This run uses the ASAP7 PDK with modified .lib files. The gates' delay, capacitance and power values were changed, so the results differ from those of the original ASAP7. The other PDK files (.lef, .gds, wire RC) are unchanged.

`config.mk`:
```
export PLATFORM = asap7
export DESIGN_NAME = fetch_pc_generator_flat
export DESIGN_NICKNAME = d
export VERILOG_FILES = /design/src/rtl/fetch_pc_generator_pkg.sv /design/src/rtl/fetch_pc_generator_if.sv /design/src/rtl/fetch_pc_generator_group_builder.sv /design/src/rtl/fetch_pc_generator.sv /design/src/flat_wrapper.sv
export SDC_FILE = /design/constraint.sdc
export NUM_CORES = 1
export LEC_CHECK = 0
export ABC_AREA = 1
export BC_NLDM_LIB_FILES = /design/modified/asap7sc7p5t_AO_RVT_FF_nldm_211120.lib /design/modified/asap7sc7p5t_INVBUF_RVT_FF_nldm_220122.lib /design/modified/asap7sc7p5t_OA_RVT_FF_nldm_211120.lib /design/modified/asap7sc7p5t_SIMPLE_RVT_FF_nldm_211120.lib /design/modified/asap7sc7p5t_SEQ_RVT_FF_nldm_220123.lib
export BUFFER_PORTS_ARGS = -buffer_cell BUFx4_ASAP7_75t_R
export CAP_MARGIN = 10
export CELL_PAD_IN_SITES_DETAIL_PLACEMENT = 1
export CELL_PAD_IN_SITES_GLOBAL_PLACEMENT = 2
export CORE_ASPECT_RATIO = 1.4
export CORE_UTILIZATION = 33
export CORNER = BC
export CTS_BUF_LIST = BUFx8_ASAP7_75t_R
export DETAILED_ROUTE_END_ITERATION = 7
export GPL_ROUTABILITY_DRIVEN = 0
export GPL_TIMING_DRIVEN = 0
export MAX_ROUTING_LAYER = M5
export PLACE_DENSITY = 0.91
export SLEW_MARGIN = 5
export SYNTH_ARGS = -nofsm -noshare
export SYNTH_HDL_FRONTEND = slang
export SYNTH_HIERARCHICAL = 1
export SYNTH_MINIMUM_KEEP_SIZE = 0
export SYNTH_SLANG_ARGS = --single-unit
export TNS_END_PERCENT = 20
```
`constraint.sdc`:
```
# times in ps, capacitances in fF
create_clock -name clk -period 401 [get_ports clk]
set_input_delay 20.05 -clock clk [delete_from_list [all_inputs] [get_ports clk]]
set_output_delay 20.05 -clock clk [all_outputs]
set_load 2 [all_outputs]
```
`src/rtl/fetch_pc_generator_pkg.sv`:
```
// Shared constants and state encoding for the fetch PC generator.
package fetch_pc_generator_pkg;

  localparam logic [31:0] RESET_VADDR = 32'hBFC0_0000;
  localparam int          INST_NUM    = 4;
  localparam int          FOUR_WORDS  = 32 * INST_NUM;

  typedef enum logic {
    NORMAL   = 1'b0,
    DS_FETCH = 1'b1
  } pcg_state_e;

endpackage

```
`src/rtl/fetch_pc_generator_if.sv`:
```
// Fetch-group bus between the PC generator, the BTB, the instruction queue and the back end.
interface fetch_pc_generator_if;
  import fetch_pc_generator_pkg::*;

  logic                  IQ_ready_i;
  logic                  FU_redirect_i;
  logic [31:0]           FU_redirectVAddr_i;
  logic [31:0]           BTB_validDest_i;
  logic                  BTB_validTake_i;
  logic                  BTB_needDelaySlot_i;
  logic [31:0]           BTB_fifthVAddr_i;
  logic [FOUR_WORDS-1:0] PCG_VAddr_p_o;
  logic [INST_NUM-1:0]   PCG_instEnable_o;
  logic                  PCG_needDelaySlot_o;
  logic                  PCG_valid_o;

  modport master (
    input  IQ_ready_i, FU_redirect_i, FU_redirectVAddr_i,
    input  BTB_validDest_i, BTB_validTake_i, BTB_needDelaySlot_i, BTB_fifthVAddr_i,
    output PCG_VAddr_p_o, PCG_instEnable_o, PCG_needDelaySlot_o, PCG_valid_o
  );

  modport slave (
    output IQ_ready_i, FU_redirect_i, FU_redirectVAddr_i,
    output BTB_validDest_i, BTB_validTake_i, BTB_needDelaySlot_i, BTB_fifthVAddr_i,
    input  PCG_VAddr_p_o, PCG_instEnable_o, PCG_needDelaySlot_o, PCG_valid_o
  );

endinterface

```
`src/rtl/fetch_pc_generator_group_builder.sv`:
```
// Expands the fetch PC and state into four slot addresses, a slot-enable mask and the
// delay-slot flag. Purely combinational; the parent owns every register.
module pcg_group_builder
  import fetch_pc_generator_pkg::*;
(
  input  logic [31:0]           pc_i,
  input  pcg_state_e            state_i,
  output logic [FOUR_WORDS-1:0] vaddr_o,
  output logic [INST_NUM-1:0]   enable_o,
  output logic                  need_delay_slot_o
);

  always_comb begin
    vaddr_o           = '0;
    enable_o          = '0;
    need_delay_slot_o = 1'b0;
    // pc[1:0] passes through untouched so misalignment is still visible downstream
    for (int k = 0; k < INST_NUM; k++) begin
      vaddr_o[32*k +: 32] = {pc_i[31:4], 2'(k), pc_i[1:0]};
      enable_o[k]         = (2'(k) >= pc_i[3:2]);
    end
    if (state_i == DS_FETCH) begin
      enable_o          = {{(INST_NUM-1){1'b0}}, 1'b1};
      need_delay_slot_o = 1'b1;
    end
  end

endmodule

```
`src/rtl/fetch_pc_generator.sv`:
```
// Fetch PC register and next-PC selection: back-end redirect, BTB prediction,
// sequential fetch, and a one-group detour to fetch a delay slot in the next group.
module fetch_pc_generator
  import fetch_pc_generator_pkg::*;
(
  input  logic                  clk,
  input  logic                  rst,
  fetch_pc_generator_if.master  pcg_if
);

  logic [31:0] pc_q, pc_d;
  logic [31:0] saved_target_q, saved_target_d;
  pcg_state_e  state_q, state_d;
  logic        valid_q, valid_d;
  logic        accept;

  always_comb begin
    accept         = valid_q && pcg_if.IQ_ready_i;
    pc_d           = pc_q;
    saved_target_d = saved_target_q;
    state_d        = state_q;
    valid_d        = 1'b1;
    if (pcg_if.FU_redirect_i) begin
      pc_d    = pcg_if.FU_redirectVAddr_i;
      state_d = NORMAL;
    end else if (accept) begin
      unique case (state_q)
        NORMAL: begin
          if (pcg_if.BTB_validTake_i && pcg_if.BTB_needDelaySlot_i) begin
            // Fetch the delay slot first; the branch target waits in saved_target
            pc_d           = pcg_if.BTB_fifthVAddr_i;
            saved_target_d = pcg_if.BTB_validDest_i;
            state_d        = DS_FETCH;
          end else if (pcg_if.BTB_validTake_i) begin
            pc_d = pcg_if.BTB_validDest_i;
          end else begin
            pc_d = pcg_if.BTB_fifthVAddr_i;
          end
        end
        DS_FETCH: begin
          pc_d    = saved_target_q;
          state_d = NORMAL;
        end
        default: state_d = NORMAL;
      endcase
    end
  end

  always_ff @(posedge clk) begin
    if (!rst) begin
      pc_q           <= RESET_VADDR;
      saved_target_q <= '0;
      state_q        <= NORMAL;
      valid_q        <= 1'b0;
    end else begin
      pc_q           <= pc_d;
      saved_target_q <= saved_target_d;
      state_q        <= state_d;
      valid_q        <= valid_d;
    end
  end

  pcg_group_builder u_group_builder (
    .pc_i              (pc_q),
    .state_i           (state_q),
    .vaddr_o           (pcg_if.PCG_VAddr_p_o),
    .enable_o          (pcg_if.PCG_instEnable_o),
    .need_delay_slot_o (pcg_if.PCG_needDelaySlot_o)
  );

  assign pcg_if.PCG_valid_o = valid_q;

endmodule
```
`src/flat_wrapper.sv`:
```
// flat-port wrapper written by rule: the top's interface ports become plain ports
module fetch_pc_generator_flat import fetch_pc_generator_pkg::*;
  (clk, rst, pcg_if_IQ_ready_i, pcg_if_FU_redirect_i, pcg_if_FU_redirectVAddr_i, pcg_if_BTB_validDest_i, pcg_if_BTB_validTake_i, pcg_if_BTB_needDelaySlot_i, pcg_if_BTB_fifthVAddr_i, pcg_if_PCG_VAddr_p_o, pcg_if_PCG_instEnable_o, pcg_if_PCG_needDelaySlot_o, pcg_if_PCG_valid_o);
  fetch_pc_generator_if pcg_if_i ();
  input  logic clk;
  input  logic rst;
  input wire logic [$bits(pcg_if_i.IQ_ready_i)-1:0] pcg_if_IQ_ready_i;
  input wire logic [$bits(pcg_if_i.FU_redirect_i)-1:0] pcg_if_FU_redirect_i;
  input wire logic [$bits(pcg_if_i.FU_redirectVAddr_i)-1:0] pcg_if_FU_redirectVAddr_i;
  input wire logic [$bits(pcg_if_i.BTB_validDest_i)-1:0] pcg_if_BTB_validDest_i;
  input wire logic [$bits(pcg_if_i.BTB_validTake_i)-1:0] pcg_if_BTB_validTake_i;
  input wire logic [$bits(pcg_if_i.BTB_needDelaySlot_i)-1:0] pcg_if_BTB_needDelaySlot_i;
  input wire logic [$bits(pcg_if_i.BTB_fifthVAddr_i)-1:0] pcg_if_BTB_fifthVAddr_i;
  output wire logic [$bits(pcg_if_i.PCG_VAddr_p_o)-1:0] pcg_if_PCG_VAddr_p_o;
  output wire logic [$bits(pcg_if_i.PCG_instEnable_o)-1:0] pcg_if_PCG_instEnable_o;
  output wire logic [$bits(pcg_if_i.PCG_needDelaySlot_o)-1:0] pcg_if_PCG_needDelaySlot_o;
  output wire logic [$bits(pcg_if_i.PCG_valid_o)-1:0] pcg_if_PCG_valid_o;
  assign pcg_if_i.IQ_ready_i = pcg_if_IQ_ready_i;
  assign pcg_if_i.FU_redirect_i = pcg_if_FU_redirect_i;
  assign pcg_if_i.FU_redirectVAddr_i = pcg_if_FU_redirectVAddr_i;
  assign pcg_if_i.BTB_validDest_i = pcg_if_BTB_validDest_i;
  assign pcg_if_i.BTB_validTake_i = pcg_if_BTB_validTake_i;
  assign pcg_if_i.BTB_needDelaySlot_i = pcg_if_BTB_needDelaySlot_i;
  assign pcg_if_i.BTB_fifthVAddr_i = pcg_if_BTB_fifthVAddr_i;
  assign pcg_if_PCG_VAddr_p_o = pcg_if_i.PCG_VAddr_p_o;
  assign pcg_if_PCG_instEnable_o = pcg_if_i.PCG_instEnable_o;
  assign pcg_if_PCG_needDelaySlot_o = pcg_if_i.PCG_needDelaySlot_o;
  assign pcg_if_PCG_valid_o = pcg_if_i.PCG_valid_o;
  fetch_pc_generator u_core (.clk(clk), .rst(rst), .pcg_if(pcg_if_i));
endmodule
```
`asap7_excerpts/config.mk`:
```
# Some lines of asap7/config.mk
# The design's config.mk overrides what is set with ?=.
export DONT_USE_CELLS          = *x1p*_ASAP7* *xp*_ASAP7*
export DONT_USE_CELLS          += SDF* ICG*
export IO_PLACER_H             ?= M4
export IO_PLACER_V             ?= M5
export MIN_ROUTING_LAYER       ?= M2
export MIN_CLK_ROUTING_LAYER   ?= M4
export MAX_ROUTING_LAYER       ?= M7
```
`asap7_excerpts/tech.lef`:
```
# Some lines of asap7/lef/asap7_tech_1x_201209.lef
LAYER M1
  TYPE ROUTING ;
  DIRECTION VERTICAL ;
  PITCH 0.036 ;
  WIDTH 0.018 ;
END M1
LAYER M2
  TYPE ROUTING ;
  DIRECTION HORIZONTAL ;
  WIDTH 0.018 ;
  PITCH 0.045 0.036 ;
END M2
LAYER M3
  TYPE ROUTING ;
  DIRECTION VERTICAL ;
  PITCH 0.036 ;
  WIDTH 0.018 ;
END M3
LAYER M4
  TYPE ROUTING ;
  DIRECTION HORIZONTAL ;
  PITCH 0.048 ;
  WIDTH 0.024 ;
END M4
LAYER M5
  TYPE ROUTING ;
  DIRECTION VERTICAL ;
  PITCH 0.048 ;
  WIDTH 0.024 ;
END M5
LAYER M6
  TYPE ROUTING ;
  DIRECTION HORIZONTAL ;
  PITCH 0.064 ;
  WIDTH 0.032 ;
END M6
LAYER M7
  TYPE ROUTING ;
  DIRECTION VERTICAL ;
  PITCH 0.064 ;
  WIDTH 0.032 ;
  TYPE ROUTING ;
  DIRECTION VERTICAL ;
END M7
# Some lines of asap7/lef/asap7sc7p5t_28_R_1x_220121a.lef
SITE asap7sc7p5t
  CLASS CORE ;
  SIZE 0.054 BY 0.270 ;
END asap7sc7p5t
```
`asap7_excerpts/setRC.tcl`:
```
# Some lines of asap7/setRC.tcl
# Resistance in kohm and capacitance in fF, per um of wire. Final timing uses extracted values instead.
set_layer_rc -layer M2 -resistance 4.62311E-02 -capacitance 1.84542E-01
set_layer_rc -layer M3 -resistance 3.63251E-02 -capacitance 1.53955E-01
set_layer_rc -layer M4 -resistance 2.03083E-02 -capacitance 1.89434E-01
set_layer_rc -layer M5 -resistance 1.93005E-02 -capacitance 1.71593E-01
set_layer_rc -layer M6 -resistance 1.18619E-02 -capacitance 1.76146E-01
set_layer_rc -layer M7 -resistance 1.25311E-02 -capacitance 1.47030E-01
set_wire_rc -signal -resistance 3.23151E-02 -capacitance 1.73323E-01
set_wire_rc -clock -resistance 5.13971E-02 -capacitance 1.44549E-01
```
`asap7_excerpts/modified/cells.lib`:
```
/* modified .lib: these are not the original PDK's values */
/* An excerpt, not the whole library; the values are the modified ones that the flow read. It holds,
   for a selection of cell families, the type with the most total area after synthesis (run 1). Some
   cells of the worst setup path after layout (run 1) are included. Some of that path's arcs have
   their delay table, with only the index points near the path's slews and loads. Further tables are
   examples, with their first few index points only. All files have the units and conditions of the
   first. Other cells, attributes and tables are omitted. */
/* /design/modified/asap7sc7p5t_AO_RVT_FF_nldm_211120.lib (modified) */
library (asap7sc7p5t_AO_RVT_FF_nldm_211120) {
  delay_model : table_lookup;
  capacitive_load_unit (1,ff);
  leakage_power_unit : "1pW";
  time_unit : "1ps";
  voltage_unit : "1V";
  nom_voltage : 0.77;
  lu_table_template (delay_template_7x7_x1) {
    variable_1 : input_net_transition;
    variable_2 : total_output_net_capacitance;
  }
  power_lut_template (power_template_7x7_x1) {
    variable_1 : input_transition_time;
    variable_2 : total_output_net_capacitance;
  }
  cell (AOI21x1_ASAP7_75t_R) {
    area : 0.11664;
    leakage_power () {
      value : 111.494;
    }
    pin (Y) {
      direction : output;
      function : "(!A1 * !B) + (!A2 * !B)";
      timing () {
        related_pin : "A1";
        timing_sense : negative_unate;
        timing_type : combinational;
        cell_rise (delay_template_7x7_x1) {
          index_1 ("5, 10");
          index_2 ("0.36, 0.72");
          values ( \
            "5.66973, 6.65415", \
            "6.56293, 7.6573" \
          );
        }
      }
      internal_power () {
        related_pin : "B";
        when : "(!A1 * !A2)";
        rise_power (power_template_7x7_x1) {
          index_1 ("5, 10, 20");
          index_2 ("0.36, 0.72, 1.44");
          values ( \
            "0.38976, 0.395498, 0.401462", \
            "0.383201, 0.386384, 0.392", \
            "0.388295, 0.389434, 0.391477" \
          );
        }
      }
    }
    pin (A1) {
      direction : input;
      capacitance : 1.26459;
    }
    pin (A2) {
      direction : input;
      capacitance : 1.11157;
    }
    pin (B) {
      direction : input;
      capacitance : 1.26645;
    }
  }
}
/* /design/modified/asap7sc7p5t_INVBUF_RVT_FF_nldm_220122.lib (modified) */
library (asap7sc7p5t_INVBUF_RVT_FF_nldm_211120) {
  lu_table_template (delay_template_7x7_x1) {
    variable_1 : input_net_transition;
    variable_2 : total_output_net_capacitance;
  }
  power_lut_template (power_template_7x7_x1) {
    variable_1 : input_transition_time;
    variable_2 : total_output_net_capacitance;
  }
  cell (BUFx2_ASAP7_75t_R) {
    area : 0.0729;
    leakage_power () {
      value : 177.436;
    }
    pin (Y) {
      direction : output;
      function : "A";
      timing () {
        related_pin : "A";
        timing_sense : positive_unate;
        timing_type : combinational;
        cell_rise (delay_template_7x7_x1) {
          index_1 ("5, 10, 20, 40, 80");
          index_2 ("2.88, 5.76, 11.52, 23.04, 46.08");
          values ( \
            "12.1166, 15.3975, 21.6055, 33.8094, 58.1234", \
            "13.3455, 16.6284, 22.8353, 35.0358, 59.3468", \
            "15.5202, 18.7947, 25.0007, 37.2099, 61.5178", \
            "18.5472, 21.8326, 28.0978, 40.3123, 64.6164", \
            "22.4812, 25.8434, 32.0622, 44.351, 68.6762" \
          );
        }
      }
      internal_power () {
        related_pin : "A";
        rise_power (power_template_7x7_x1) {
          index_1 ("5, 10, 20");
          index_2 ("1.44, 2.88");
          values ( \
            "0.263609, 0.275639", \
            "0.255719, 0.266194", \
            "0.249019, 0.256338" \
          );
        }
      }
    }
    pin (A) {
      direction : input;
      capacitance : 0.640517;
    }
  }
  cell (BUFx4_ASAP7_75t_R) {
    area : 0.10206;
    pin (Y) {
      direction : output;
      function : "A";
      timing () {
        related_pin : "A";
        timing_sense : positive_unate;
        timing_type : combinational;
        cell_fall (delay_template_7x7_x1) {
          index_1 ("10, 20, 40");
          index_2 ("2.88, 5.76");
          values ( \
            "16.3623, 18.452", \
            "19.1374, 21.2148", \
            "24.1078, 26.2284" \
          );
        }
      }
    }
    pin (A) {
      direction : input;
      capacitance : 0.645982;
    }
  }
  cell (INVx1_ASAP7_75t_R) {
    area : 0.04374;
    leakage_power () {
      value : 61.9708;
    }
    pin (Y) {
      direction : output;
      function : "!A";
      timing () {
        related_pin : "A";
        timing_sense : negative_unate;
        timing_type : combinational;
        cell_rise (delay_template_7x7_x1) {
          index_1 ("20, 40, 80");
          index_2 ("1.44, 2.88, 5.76");
          values ( \
            "10.9769, 15.2706, 22.494", \
            "14.6169, 20.3687, 29.0782", \
            "19.7507, 27.4179, 39.1431" \
          );
        }
      }
    }
    pin (A) {
      direction : input;
      capacitance : 0.690553;
    }
  }
}
/* /design/modified/asap7sc7p5t_OA_RVT_FF_nldm_211120.lib (modified) */
library (asap7sc7p5t_OA_RVT_FF_nldm_211120) {
  lu_table_template (delay_template_7x7_x1) {
    variable_1 : input_net_transition;
    variable_2 : total_output_net_capacitance;
  }
  cell (OAI21x1_ASAP7_75t_R) {
    area : 0.11664;
    leakage_power () {
      value : 98.9006;
    }
    pin (Y) {
      direction : output;
      function : "(!A1 * !A2) + (!B)";
      timing () {
        related_pin : "A1";
        timing_sense : negative_unate;
        timing_type : combinational;
        cell_rise (delay_template_7x7_x1) {
          index_1 ("5, 10");
          index_2 ("0.72, 1.44");
          values ( \
            "6.78545, 8.49064", \
            "8.12527, 9.80371" \
          );
        }
      }
    }
    pin (A1) {
      direction : input;
      capacitance : 1.20203;
    }
    pin (A2) {
      direction : input;
      capacitance : 1.04655;
    }
    pin (B) {
      direction : input;
      capacitance : 1.33752;
    }
  }
}
/* /design/modified/asap7sc7p5t_SIMPLE_RVT_FF_nldm_211120.lib (modified) */
library (asap7sc7p5t_SIMPLE_RVT_FF_nldm_250407) {
  lu_table_template (delay_template_7x7) {
    variable_1 : input_net_transition;
    variable_2 : total_output_net_capacitance;
  }
  cell (NAND3x1_ASAP7_75t_R) {
    area : 0.16038;
    cell_leakage_power : 151.737;
    leakage_power () {
      value : 151.737;
    }
    pin (Y) {
      direction : output;
      function : "(!A) + (!B) + (!C)";
      timing () {
        related_pin : "A";
        timing_sense : negative_unate;
        timing_type : combinational;
        cell_rise (delay_template_7x7) {
          index_1 ("5, 10, 20");
          index_2 ("0.72, 1.44");
          values ( \
            "6.20276, 8.07946", \
            "7.59422, 9.42584", \
            "9.73695, 12.0642" \
          );
        }
      }
    }
    pin (A) {
      direction : input;
      capacitance : 1.36385;
    }
    pin (B) {
      direction : input;
      capacitance : 1.32668;
    }
    pin (C) {
      direction : input;
      capacitance : 1.28007;
    }
  }
  cell (NOR2x1_ASAP7_75t_R) {
    area : 0.08748;
    cell_leakage_power : 76.6077;
    leakage_power () {
      value : 76.6077;
    }
    pin (Y) {
      direction : output;
      function : "(!A * !B)";
      timing () {
        related_pin : "A";
        timing_sense : negative_unate;
        timing_type : combinational;
        cell_fall (delay_template_7x7) {
          index_1 ("40, 80");
          index_2 ("0.72, 1.44");
          values ( \
            "17.1884, 20.9159", \
            "22.3968, 27.1855" \
          );
        }
      }
    }
    pin (A) {
      direction : input;
      capacitance : 1.23107;
    }
    pin (B) {
      direction : input;
      capacitance : 1.24773;
    }
  }
  cell (OR2x2_ASAP7_75t_R) {
    area : 0.08748;
    cell_leakage_power : 105.731;
    leakage_power () {
      value : 105.731;
    }
    pin (Y) {
      direction : output;
      function : "(A) + (B)";
      timing () {
        related_pin : "A";
        timing_sense : positive_unate;
        timing_type : combinational;
        cell_rise (delay_template_7x7) {
          index_1 ("5, 10, 20");
          index_2 ("1.44, 2.88, 5.76");
          values ( \
            "14.2837, 16.639, 20.7911", \
            "15.8444, 18.1936, 22.3534", \
            "18.7859, 21.135, 25.2838" \
          );
        }
      }
    }
    pin (A) {
      direction : input;
      capacitance : 0.752096;
    }
    pin (B) {
      direction : input;
      capacitance : 0.749375;
    }
  }
  cell (TIEHIx1_ASAP7_75t_R) {
    area : 0.04374;
    cell_leakage_power : 0.847549;
    leakage_power () {
      value : 0.847549;
    }
    pin (H) {
      direction : output;
      function : "1";
    }
  }
}
/* /design/modified/asap7sc7p5t_SEQ_RVT_FF_nldm_220123.lib (modified) */
library (asap7sc7p5t_SEQ_RVT_FF_nldm_220123) {
  lu_table_template (delay_template_7x7) {
    variable_1 : input_net_transition;
    variable_2 : total_output_net_capacitance;
  }
  power_lut_template (passive_power_template_7x1) {
    variable_1 : input_transition_time;
  }
  cell (DFFHQNx1_ASAP7_75t_R) {
    area : 0.2916;
    leakage_power () {
      value : 232.075;
    }
    pin (QN) {
      direction : output;
      function : "IQN";
      timing () {
        related_pin : "CLK";
        timing_sense : non_unate;
        timing_type : rising_edge;
        cell_fall (delay_template_7x7) {
          index_1 ("5, 10, 20, 40");
          index_2 ("1.44, 2.88, 5.76");
          values ( \
            "39.01, 45.3064, 54.9638", \
            "40.6756, 46.9736, 56.6299", \
            "43.6361, 49.9273, 59.5868", \
            "47.9102, 54.2, 63.8593" \
          );
        }
      }
    }
    pin (CLK) {
      direction : input;
      capacitance : 0.673393;
      internal_power () {
        when : "(!D * !QN)";
        fall_power (passive_power_template_7x1) {
          index_1 ("5, 10, 20");
          values ( \
            "0.970818, 0.962981, 0.956007" \
          );
        }
      }
    }
    pin (D) {
      direction : input;
      capacitance : 0.801542;
    }
    ff (IQN,IQNN) {
      clocked_on : "CLK";
      next_state : "!D";
    }
  }
}
```
(results with the modified .lib)
# ---- Use of the excerpt's cells after synthesis (run 1)
# cell n area_um2
set synth_cells_by_type {}
lappend synth_cells_by_type {DFFHQNx1 66 19.246}
lappend synth_cells_by_type {BUFx2 150 10.935}
lappend synth_cells_by_type {AOI21x1 92 10.731}
lappend synth_cells_by_type {NAND3x1 51 8.179}
lappend synth_cells_by_type {OAI21x1 65 7.582}
lappend synth_cells_by_type {INVx1 100 4.374}
lappend synth_cells_by_type {OR2x2 27 2.362}
lappend synth_cells_by_type {NOR2x1 1 0.087}
lappend synth_cells_by_type {TIEHIx1 1 0.044}
lappend synth_cells_by_type {{types not in the excerpt (12)} 165 15.746}
lappend synth_cells_by_type {{all cells} 718 79.286}

# ---- Worst setup path after layout (run 1), arc by arc
# Extracted parasitics: loads include the wires, and delays are computed at the effective capacitance, not at the whole load.
dict set report layout_launch {
  kind {reg-to-output}
  launch_clk_at_ps 33.3
}
# cell pins edges wire_delay_in_ps input_slew_ps fanout load_cap_fF cell_delay_ps
set layout_arcs {}
lappend layout_arcs {DFFHQNx1 {CLK -> QN} {rise -> fall} 0.0 11.6 2 2.54 45.8}
lappend layout_arcs {INVx1 {A -> Y} {fall -> rise} 0.2 25.6 3 2.12 14.2}
lappend layout_arcs {BUFx2 {A -> Y} {rise -> rise} 0.1 18.1 10 8.06 19.8}
lappend layout_arcs {BUFx2 {A -> Y} {rise -> rise} 0.3 23.4 13 18.32 30.4}
lappend layout_arcs {NOR2x1 {A -> Y} {rise -> fall} 4.5 51.3 1 0.71 18.6}
lappend layout_arcs {BUFx4 {A -> Y} {fall -> fall} 0.1 20.0 1 2.32 18.6}
dict set report layout_capture {
  t_arrival_ps 186.2
  required_ps 381.0
  setup_slack_ps 194.7
}

(results with the modified .lib)
==> flow_metrics.tcl, run 1 <==
set metrics [dict create \
    cts_setup_buffers 0 \
    grt_max_degree 14 \
    switching_share_pct 29.3 \
    root_buffer "BUFx8" \
    status "finished, final reports clean" \
    drt_iter0_drc 43 \
    critPathRequiredTime_ps 381 \
    holdWs_ps 2.76 \
    grt_usage_pct 11.2 \
    synthCells 718 \
    start_kind "flip-flop" \
    cp-end-kind "output port" \
    ys_async_sr_fraction_pct 0 \
    drcViolationCount 0 \
    setup_ws_ps 195 \
    ant_nets 0 \
    cts-resized-gates 0 \
    pwr_density_cell_nw_per_um2 8790 \
    min_period_over_period_pct 51.4 \
    fmax_mhz 4850 \
    hold_buffers 11 \
    grt_setup_unrepaired "no" \
    postLayoutCellArea_um2 110 \
    setup_viol 0 \
    p_sw_mw 0.283 \
    drive_above_1_share_pct 48.5 \
    clock-sinks 66 \
    power.leakage_nw 121 \
    cp_max_fo 13 \
    hold_violations 0 \
    clock_skew_ps 2.37 \
    ys.flop_type "DFFHQNx1" \
    routedWlPerCell_um 1.91 \
    ys_types 21 \
    cts.clk_slew.worst_paths_ps 13 \
    grt_pass1_wl_mm 3.29 \
    slew_violations 0 \
    final.fill_count 1720 \
    place_area_um2 107 \
    fin_nets 1074 \
    placementRows 67 \
    seq_area_frac_synth_pct 24.3 \
    dr.pass1.iters 3 \
    yosysWarningCount 34 \
    ys_ff_latch 66 \
    hp-class "in -> reg" \
    final.setup.tns_ps 0 \
    internal_power_mw 0.683 \
    clockBufferDepth 2 \
    fin_crit_ps 206 \
    clkPwrFrac_pct 27.2 \
    worst_slew_pin_slew_ps 51.4 \
    cts_tree "done" \
    netlist_area_um2 79.3 \
    die_h_um 20.3 \
    p_total_mw 0.966 \
    place_worst_setup_slack_ps 231 \
    hpwl_mm 1.78 \
    avgSynthCellArea_um2 0.110 \
    grt_pass1_vias 6459 \
    vias_per_cell 5.70 \
    h-tree-depth 3 \
    die_x_um 15.1 \
    crit_type "reg -> out" \
    clk_latency_ps 34 \
    cap_violations 0 \
    vias 6334 \
    crit_arrival_ps 186 \
    coreArea_um2 236 \
    dieArea_um2 307 \
    start_util_pct 33.5 \
    cts_buffers 9 \
    syn_to_final_growth_pct 38.7 \
    io_buffers 226 \
    ir_drop_mv 2.52 \
    diodes 0 \
    pwr-share-seq_pct 36.6 \
    gr-total-overflow 0 \
    pwr-share-comb_pct 36.2 \
    wl_mm 2.12 \
    io-pin-count 236 \
    max_slew_margin_pct 83.9 \
]
-- per-layer routing --
layer / track usage (%) / wire, µm / vias up
M7: - / 0 / -
M6: - / 0 / 0
M5: 3.90 / 164 / 0
M4: 2.26 / 133 / 128
M3: 17.5 / 1020 / 308
M2: 18.1 / 807 / 3269
M1: - / - / 2629
-- state kept, by name, summed over array words and instances, names as in the netlist --
signal and cells:
u_core/pc_q 32, u_core/pcg_if.PCG_valid_o 1, u_core/state_q 1, u_core/saved_target_q 32
-- cells in the mapped netlist (4+ instances only) --
library cell / count / area share (%)
DFFHQNx1: 66 / 24
INVx1: 100 / 5.5
INVx3: 4 / 0.37
OR2x2: 27 / 3.0
NAND3x1: 51 / 10
NAND2x1: 82 / 9.0
BUFx12f: 4 / 1.3
BUFx3: 10 / 1.1
AOI21x1: 92 / 14
BUFx2: 150 / 14
AO21x1: 38 / 4.2
OA21x2: 9 / 1.2
NAND2x2: 4 / 0.74
BUFx6f: 7 / 1.3
OAI21x1: 65 / 9.6
-- worst max-delay path, cell delays in order, from the launching register on --
cell      delay (ps)
DFFHQNx1          46
INVx1             14
BUFx2             20
BUFx2             30
NOR2x1            19
BUFx4             19
-- path summary, 6_finish.rpt --
path,startpoint,end,slack [ps],cells after the start
min,pcg_if_BTB_validDest_i[1],u_core/saved_target_q[1],3,3
max reg2reg,u_core/pcg_if.PCG_valid_o,u_core/pc_q[7],240,8
min reg2reg,u_core/saved_target_q[19],u_core/pc_q[19],45,3
max,u_core/state_q,pcg_if_PCG_instEnable_o[1],195,5
-- cells by family (layout without fill, tap and decap cells) --
kind of cell	after synthesis	in the layout	synth area share [%]
compound gates	204	204	28.4
buf+inv	281	534	24.0
flops	66	66	24.3
other cells	2	8	0.110
simple gates	165	165	23.2
-- metrics by stage --
stage	util [%]	cells
floorplan	-	724
finish	46.5	1111
detailed placement	45.1	1084
CTS	46.5	1111
global route	46.5	1111
global placement	45.1	1084
-- power by group through the flow --
stage                     logic (mW)  clock network, mW  registers (mW)
after floorplan                0.209                  0           0.363
after global placement         0.348                  0           0.364
after detailed placement       0.350                  0           0.364
after CTS                      0.354              0.266           0.354
after global routing           0.365              0.275           0.354
final                          0.350              0.263           0.354
-- cell usage in the layout (no fill, tap or decap) --
cell type and n:
INVx1 100, NAND3x1 51, NAND2x1 82, BUFx6f 7, INVx3 7, INVx2 3, BUFx8 9, OAI21x1 65
NOR2x1 1, OA21x2 9, DFFHQNx1 66, AO21x1 38, NAND2x2 4, BUFx4f 1, INVx5 1, INVx4 3
CKINVDCx5p33 2, TIELOx1 4, BUFx2 161, BUFx4 226, BUFx3 10, TIEHIx1 4, BUFx12f 4, AOI21x1 92
OR2x2 27
-- final cells by class --
type	instances	area [µm²]	area share (%)
multi-input combinational	369	40.9	37.2
timing repair buffer	237	23.9	21.7
sequential	66	19.2	17.5
buffer	172	14.0	12.7
inverter	109	5.02	4.56
tap	134	3.91	3.55
clock buffer	9	1.57	1.43
clock inverter	7	1.05	0.955
tie	8	0.350	0.318
No activity file was read; power rests on OpenSTA's default activity.
==> run 2, diff against run 1 <==
--- a/config.mk
+++ b/config.mk
@@ -12,14 +12,14 @@
 export CELL_PAD_IN_SITES_DETAIL_PLACEMENT = 1
 export CELL_PAD_IN_SITES_GLOBAL_PLACEMENT = 2
 export CORE_ASPECT_RATIO = 1.4
-export CORE_UTILIZATION = 33
+export CORE_UTILIZATION = 30
 export CORNER = BC
 export CTS_BUF_LIST = BUFx8_ASAP7_75t_R
 export DETAILED_ROUTE_END_ITERATION = 7
 export GPL_ROUTABILITY_DRIVEN = 0
 export GPL_TIMING_DRIVEN = 0
 export MAX_ROUTING_LAYER = M5
-export PLACE_DENSITY = 0.91
+export PLACE_DENSITY = 0.84
 export SLEW_MARGIN = 5
 export SYNTH_ARGS = -nofsm -noshare
 export SYNTH_HDL_FRONTEND = slang
==> constraint.sdc (replaced) <==
# times in ps, capacitances in fF
create_clock -name clk -period 210 [get_ports clk]
set_input_delay 10.5 -clock clk [delete_from_list [all_inputs] [get_ports clk]]
set_output_delay 10.5 -clock clk [all_outputs]
set_load 2 [all_outputs]
(results with the modified .lib)
==> run 2 against run 1 <==
Sequential power grew 91%. Count of clock-buffer cells in the layout is the same. Flip-flop and latch count is the same.
==> flow_metrics.tcl, run 2 (synthesis results as in run 1) <==
set metrics [dict create \
    power.leakage_nw 126 \
    vias_per_cell 5.61 \
    top_usage_layer "M2" \
    min_period_over_period_pct 93.8 \
    drive_above_1_share_pct 50.9 \
    cp_max_fo 13 \
    slew_violations 0 \
    start_util_pct 30.7 \
    die_h_um 21.2 \
    clockBufferDepth 2 \
    fin_nets 1121 \
    cp-end-kind "output port" \
    gr-total-overflow 0 \
    grt_usage_pct 10.5 \
    grt_setup_unrepaired "no" \
    fmax_mhz 5080 \
    cap_violations 0 \
    drt_iter0_drc 47 \
    io_buffers 226 \
    clock-sinks 66 \
    coreArea_um2 258 \
    grt_pass1_wl_mm 3.43 \
    final_core_util_pct 44.0 \
    hp-class "in -> reg" \
    use_m2_pct 17.3 \
    final.setup.tns_ps 0 \
    root_buffer "BUFx8" \
    ir_drop_mv 5.37 \
    cts_tree "done" \
    cts_setup_buffers 0 \
    final_common_cell "BUFx4" \
    critPathRequiredTime_ps 200 \
    syn_to_final_growth_pct 43.2 \
    placementRows 70 \
    cts-resized-gates 0 \
    pwr_density_cell_nw_per_um2 16400 \
    ant_nets 0 \
    hold_violations 0 \
    routedWlPerCell_um 1.90 \
    vias 6525 \
    wl_mm 2.21 \
    grt_use_m3_pct 16.6 \
    die_x_um 15.7 \
    grt_pass1_vias 6615 \
    crit_type "reg -> out" \
    final_cell_mix "BUFx4, BUFx2, INVx1" \
    place_worst_setup_slack_ps 48.6 \
    drcViolationCount 0 \
    start_kind "flip-flop" \
    dieArea_um2 334 \
    dr.pass1.iters 3 \
    hpwl_mm 1.82 \
    setup_ws_ps 13.0 \
    max_slew_margin_pct 83.2 \
    hold_buffers 57 \
    crit_arrival_ps 187 \
    top_regs "u_core/pc_q x32, u_core/saved_target_q x32" \
    worst_slew_pin_slew_ps 53.9 \
    grt_max_degree 14 \
    clk_latency_ps 34 \
    io-pin-count 236 \
    clock_skew_ps 2.63 \
    cts_buffers 9 \
    m4_usage_pct 2.17 \
    cts.clk_slew.worst_paths_ps 13 \
    setup_viol 0 \
    fin_crit_ps 197 \
    diodes 0 \
    status "finished, final reports clean" \
    h-tree-depth 3 \
]
[run 2: worst max-delay path, stage by stage, from the launching register on]
cell	delay, ps
DFFHQNx1	46
INVx1	14
BUFx2	20
BUFx2	30
NOR2x1	19
BUFx4	19
[run 2: stage by stage]
step                total power, mW  cells  hold WS [ps]  area [µm²]
finish                         1.87   1164          1.98         114
floorplan                      1.09    724         0.475        79.5
global route                   1.92   1164          1.04         114
global placement               1.36   1090          14.8         107
CTS                            1.88   1163        0.0122         113
detailed placement             1.36   1090          14.9         107
[run 2: worst paths after layout]
check,start,end,slack (ps),cells past startpoint
max,u_core/state_q,pcg_if_PCG_instEnable_o[1],13,5
min,pcg_if_BTB_fifthVAddr_i[17],u_core/pc_q[17],2,5
min reg2reg,u_core/saved_target_q[16],u_core/pc_q[16],47,3
max reg2reg,u_core/pcg_if.PCG_valid_o,u_core/pc_q[8],48,8
[run 2: final cells by class]
type / instances / area, µm²
Fill cell: 1839 / 145
Tap cell: 140 / 4.08
Inverter: 109 / 5.02
Sequential cell: 66 / 19.2
Clock buffer: 9 / 1.57
Timing Repair Buffer: 284 / 27.3
Buffer: 172 / 14.0
Tie cell: 8 / 0.350
Multi-Input combinational cell: 369 / 40.9
Clock inverter: 7 / 1.06
[run 2: routing by layer]
| layer | routed length (µm) | vias up |
|---|---|---|
| M6 | 0 | 0 |
| M2 | 879 | 3363 |
| M3 | 1070 | 311 |
| M4 | 129 | 128 |
| M1 | - | 2723 |
| M7 | 0 | - |
| M5 | 134 | 0 |
[run 2: report_power, final]
part	leakage, nW	total (mW)	internal, mW	switching [mW]
clock	3.72	0.501	0.252	0.249
sequential	16.2	0.675	0.667	0.00886
combinational	106	0.691	0.402	0.289
total	126	1.87	1.32	0.546
==> run 3, diff against run 2 <==
--- a/config.mk
+++ b/config.mk
@@ -18,7 +18,6 @@
 export DETAILED_ROUTE_END_ITERATION = 7
 export GPL_ROUTABILITY_DRIVEN = 0
 export GPL_TIMING_DRIVEN = 0
-export MAX_ROUTING_LAYER = M5
 export PLACE_DENSITY = 0.84
 export SLEW_MARGIN = 5
 export SYNTH_ARGS = -nofsm -noshare
(results with the modified .lib)
==> run 3 against run 2 <==
Flip-flop and latch count did not move. Sequential share of layout area barely moved. Non-clock buffer count rose by 2. Core utilization rose by 0.057 points. Critical path type unchanged. Critical endpoint unchanged. Largest cell class unchanged. Largest power group unchanged.
==> flow_metrics.tcl, run 3 (synthesis results as in run 1) <==
set metrics [dict create \
    clock_skew_ps 5.38 \
    setup_viol 0 \
    grt_pass1_wl_mm 3.43 \
    critPathRequiredTime_ps 200 \
    final_common_cell "BUFx4" \
    grt_setup_unrepaired "no" \
    slew_violations 0 \
    start_util_pct 30.7 \
    die_x_um 15.7 \
    placementRows 70 \
    grt_max_degree 14 \
    min_period_over_period_pct 94.5 \
    clk_latency_ps 36 \
    vias_per_cell 5.63 \
    syn_to_final_growth_pct 43.4 \
    final.fill_count 1838 \
    diodes 0 \
    crit_buf_inv 4 \
    ir_drop_mv 5.38 \
    io_buffers 226 \
    vias 6569 \
    cts_tree "done" \
    place_worst_setup_slack_ps 48.6 \
    die_h_um 21.2 \
    ant_nets 0 \
    h-tree-depth 3 \
    coreArea_um2 258 \
    drive_above_1_share_pct 51.0 \
    max_slew_margin_pct 83.5 \
    io-pin-count 236 \
    start_kind "flip-flop" \
    wl_mm 2.22 \
    dr.pass1.iters 3 \
    grt_pass1_vias 6589 \
    drt_iter0_drc 68 \
    cap_violations 0 \
    routedWlPerCell_um 1.90 \
    root_buffer "BUFx8" \
    setup_ws_ps 11.6 \
    clock-sinks 66 \
    fin_crit_ps 198 \
    fin_nets 1123 \
    crit_arrival_ps 188 \
    hp-class "in -> reg" \
    cts-resized-gates 0 \
    cp_top_family "buffers and inverters" \
    max_stage_delay_ps 46 \
    crit_type "reg -> out" \
    hpwl_mm 1.82 \
    grt_usage_pct 8.09 \
    final_cell_mix "BUFx4, BUFx2, INVx1" \
    gr-total-overflow 0 \
    power.leakage_nw 126 \
    cts.clk_slew.worst_paths_ps 13 \
    crit_slowest_cell "DFFHQNx1" \
    dieArea_um2 334 \
    pwr_density_cell_nw_per_um2 16400 \
    worst_slew_pin_slew_ps 52.9 \
    final.setup.tns_ps 0 \
    status "finished, final reports clean" \
    cp-end-kind "output port" \
    critPathMostFrequentCell "BUFx2" \
    drcViolationCount 0 \
    cts_buffers 9 \
    fmax_mhz 5040 \
    top_regs "u_core/pc_q x32, u_core/saved_target_q x32" \
    clockBufferDepth 2 \
    hold_violations 0 \
    cp_max_fo 13 \
    critical_path.cell_chain "INVx1 > BUFx2 > BUFx2 > NOR2x1 > BUFx4" \
]
==> run 3: cell count changes in the layout (fill, tap and decap cells not counted) <==
cell | previous run | this run
BUFx2 | 208 | 210
==> run 3: tightest hold or removal path: cells and delay by family <==
family | cells | cell delay, ps
AOI/OAI and AO/OA | 4 | 25
buffers and inverters | 1 | 13
==> run 3: path summary, 6_finish.rpt <==
check | start | endpoint | slack (ps) | cells past startpoint
worst max-delay path | u_core/state_q | pcg_if_PCG_instEnable_o[1] | 12 | 5
worst min-delay path | pcg_if_BTB_fifthVAddr_i[30] | u_core/pc_q[30] | 0.3 | 5
worst max register to register | u_core/pcg_if.PCG_valid_o | u_core/pc_q[8] | 46 | 8
worst min register to register | u_core/saved_target_q[16] | u_core/pc_q[16] | 47 | 3
==> run 3: timing repair <==
item,in CTS,in global routing
endpoints found under the hold margin,46,3
setup buffers,0,0
setup endpoints to repair,0,0
hold buffers,57,3
==> run 3: layer usage <==
metal	routed length, µm	up-vias	share of wire [%]	global-route usage [%]
M1	-	2727	-	-
M2	856	3404	39	16.9
M3	1080	313	49	16.7
M4	149	125	6.7	2.54
M5	127	0	5.7	3.14
M6	0	0	0	0
M7	0	-	0	0
==> run 3: layout make-up <==
class / instances / area, µm² / share of cell area, %
multi-input combinational: 369 / 40.9 / 36.0
inverter: 109 / 5.02 / 4.41
timing repair buffer: 286 / 27.4 / 24.1
clock buffer: 9 / 1.57 / 1.38
tap: 140 / 4.08 / 3.59
clock inverter: 7 / 1.06 / 0.936
sequential: 66 / 19.2 / 16.9
tie: 8 / 0.350 / 0.308
buffer: 172 / 14.0 / 12.3
==> run 3: power breakdown <==
group | total [mW] | switching (mW) | internal, mW
Combinational | 0.692 | 0.289 | 0.403
Sequential | 0.675 | 0.00889 | 0.666
Clock | 0.501 | 0.250 | 0.251
Total | 1.87 | 0.548 | 1.32
==> run 3: metrics by stage <==
step	hold slack, ps	std cells	utilization (%)	instance area [µm²]	power [mW]
2_1_floorplan	0.475	724	-	79.5	1.09
3_3_place_gp	14.8	1090	41.3	107	1.36
3_5_place_dp	14.8	1090	41.3	107	1.36
4_1_cts	0.0446	1163	44.0	113	1.88
5_1_grt	0.728	1166	44.0	114	1.92
6_report	0.338	1166	44.0	114	1.87
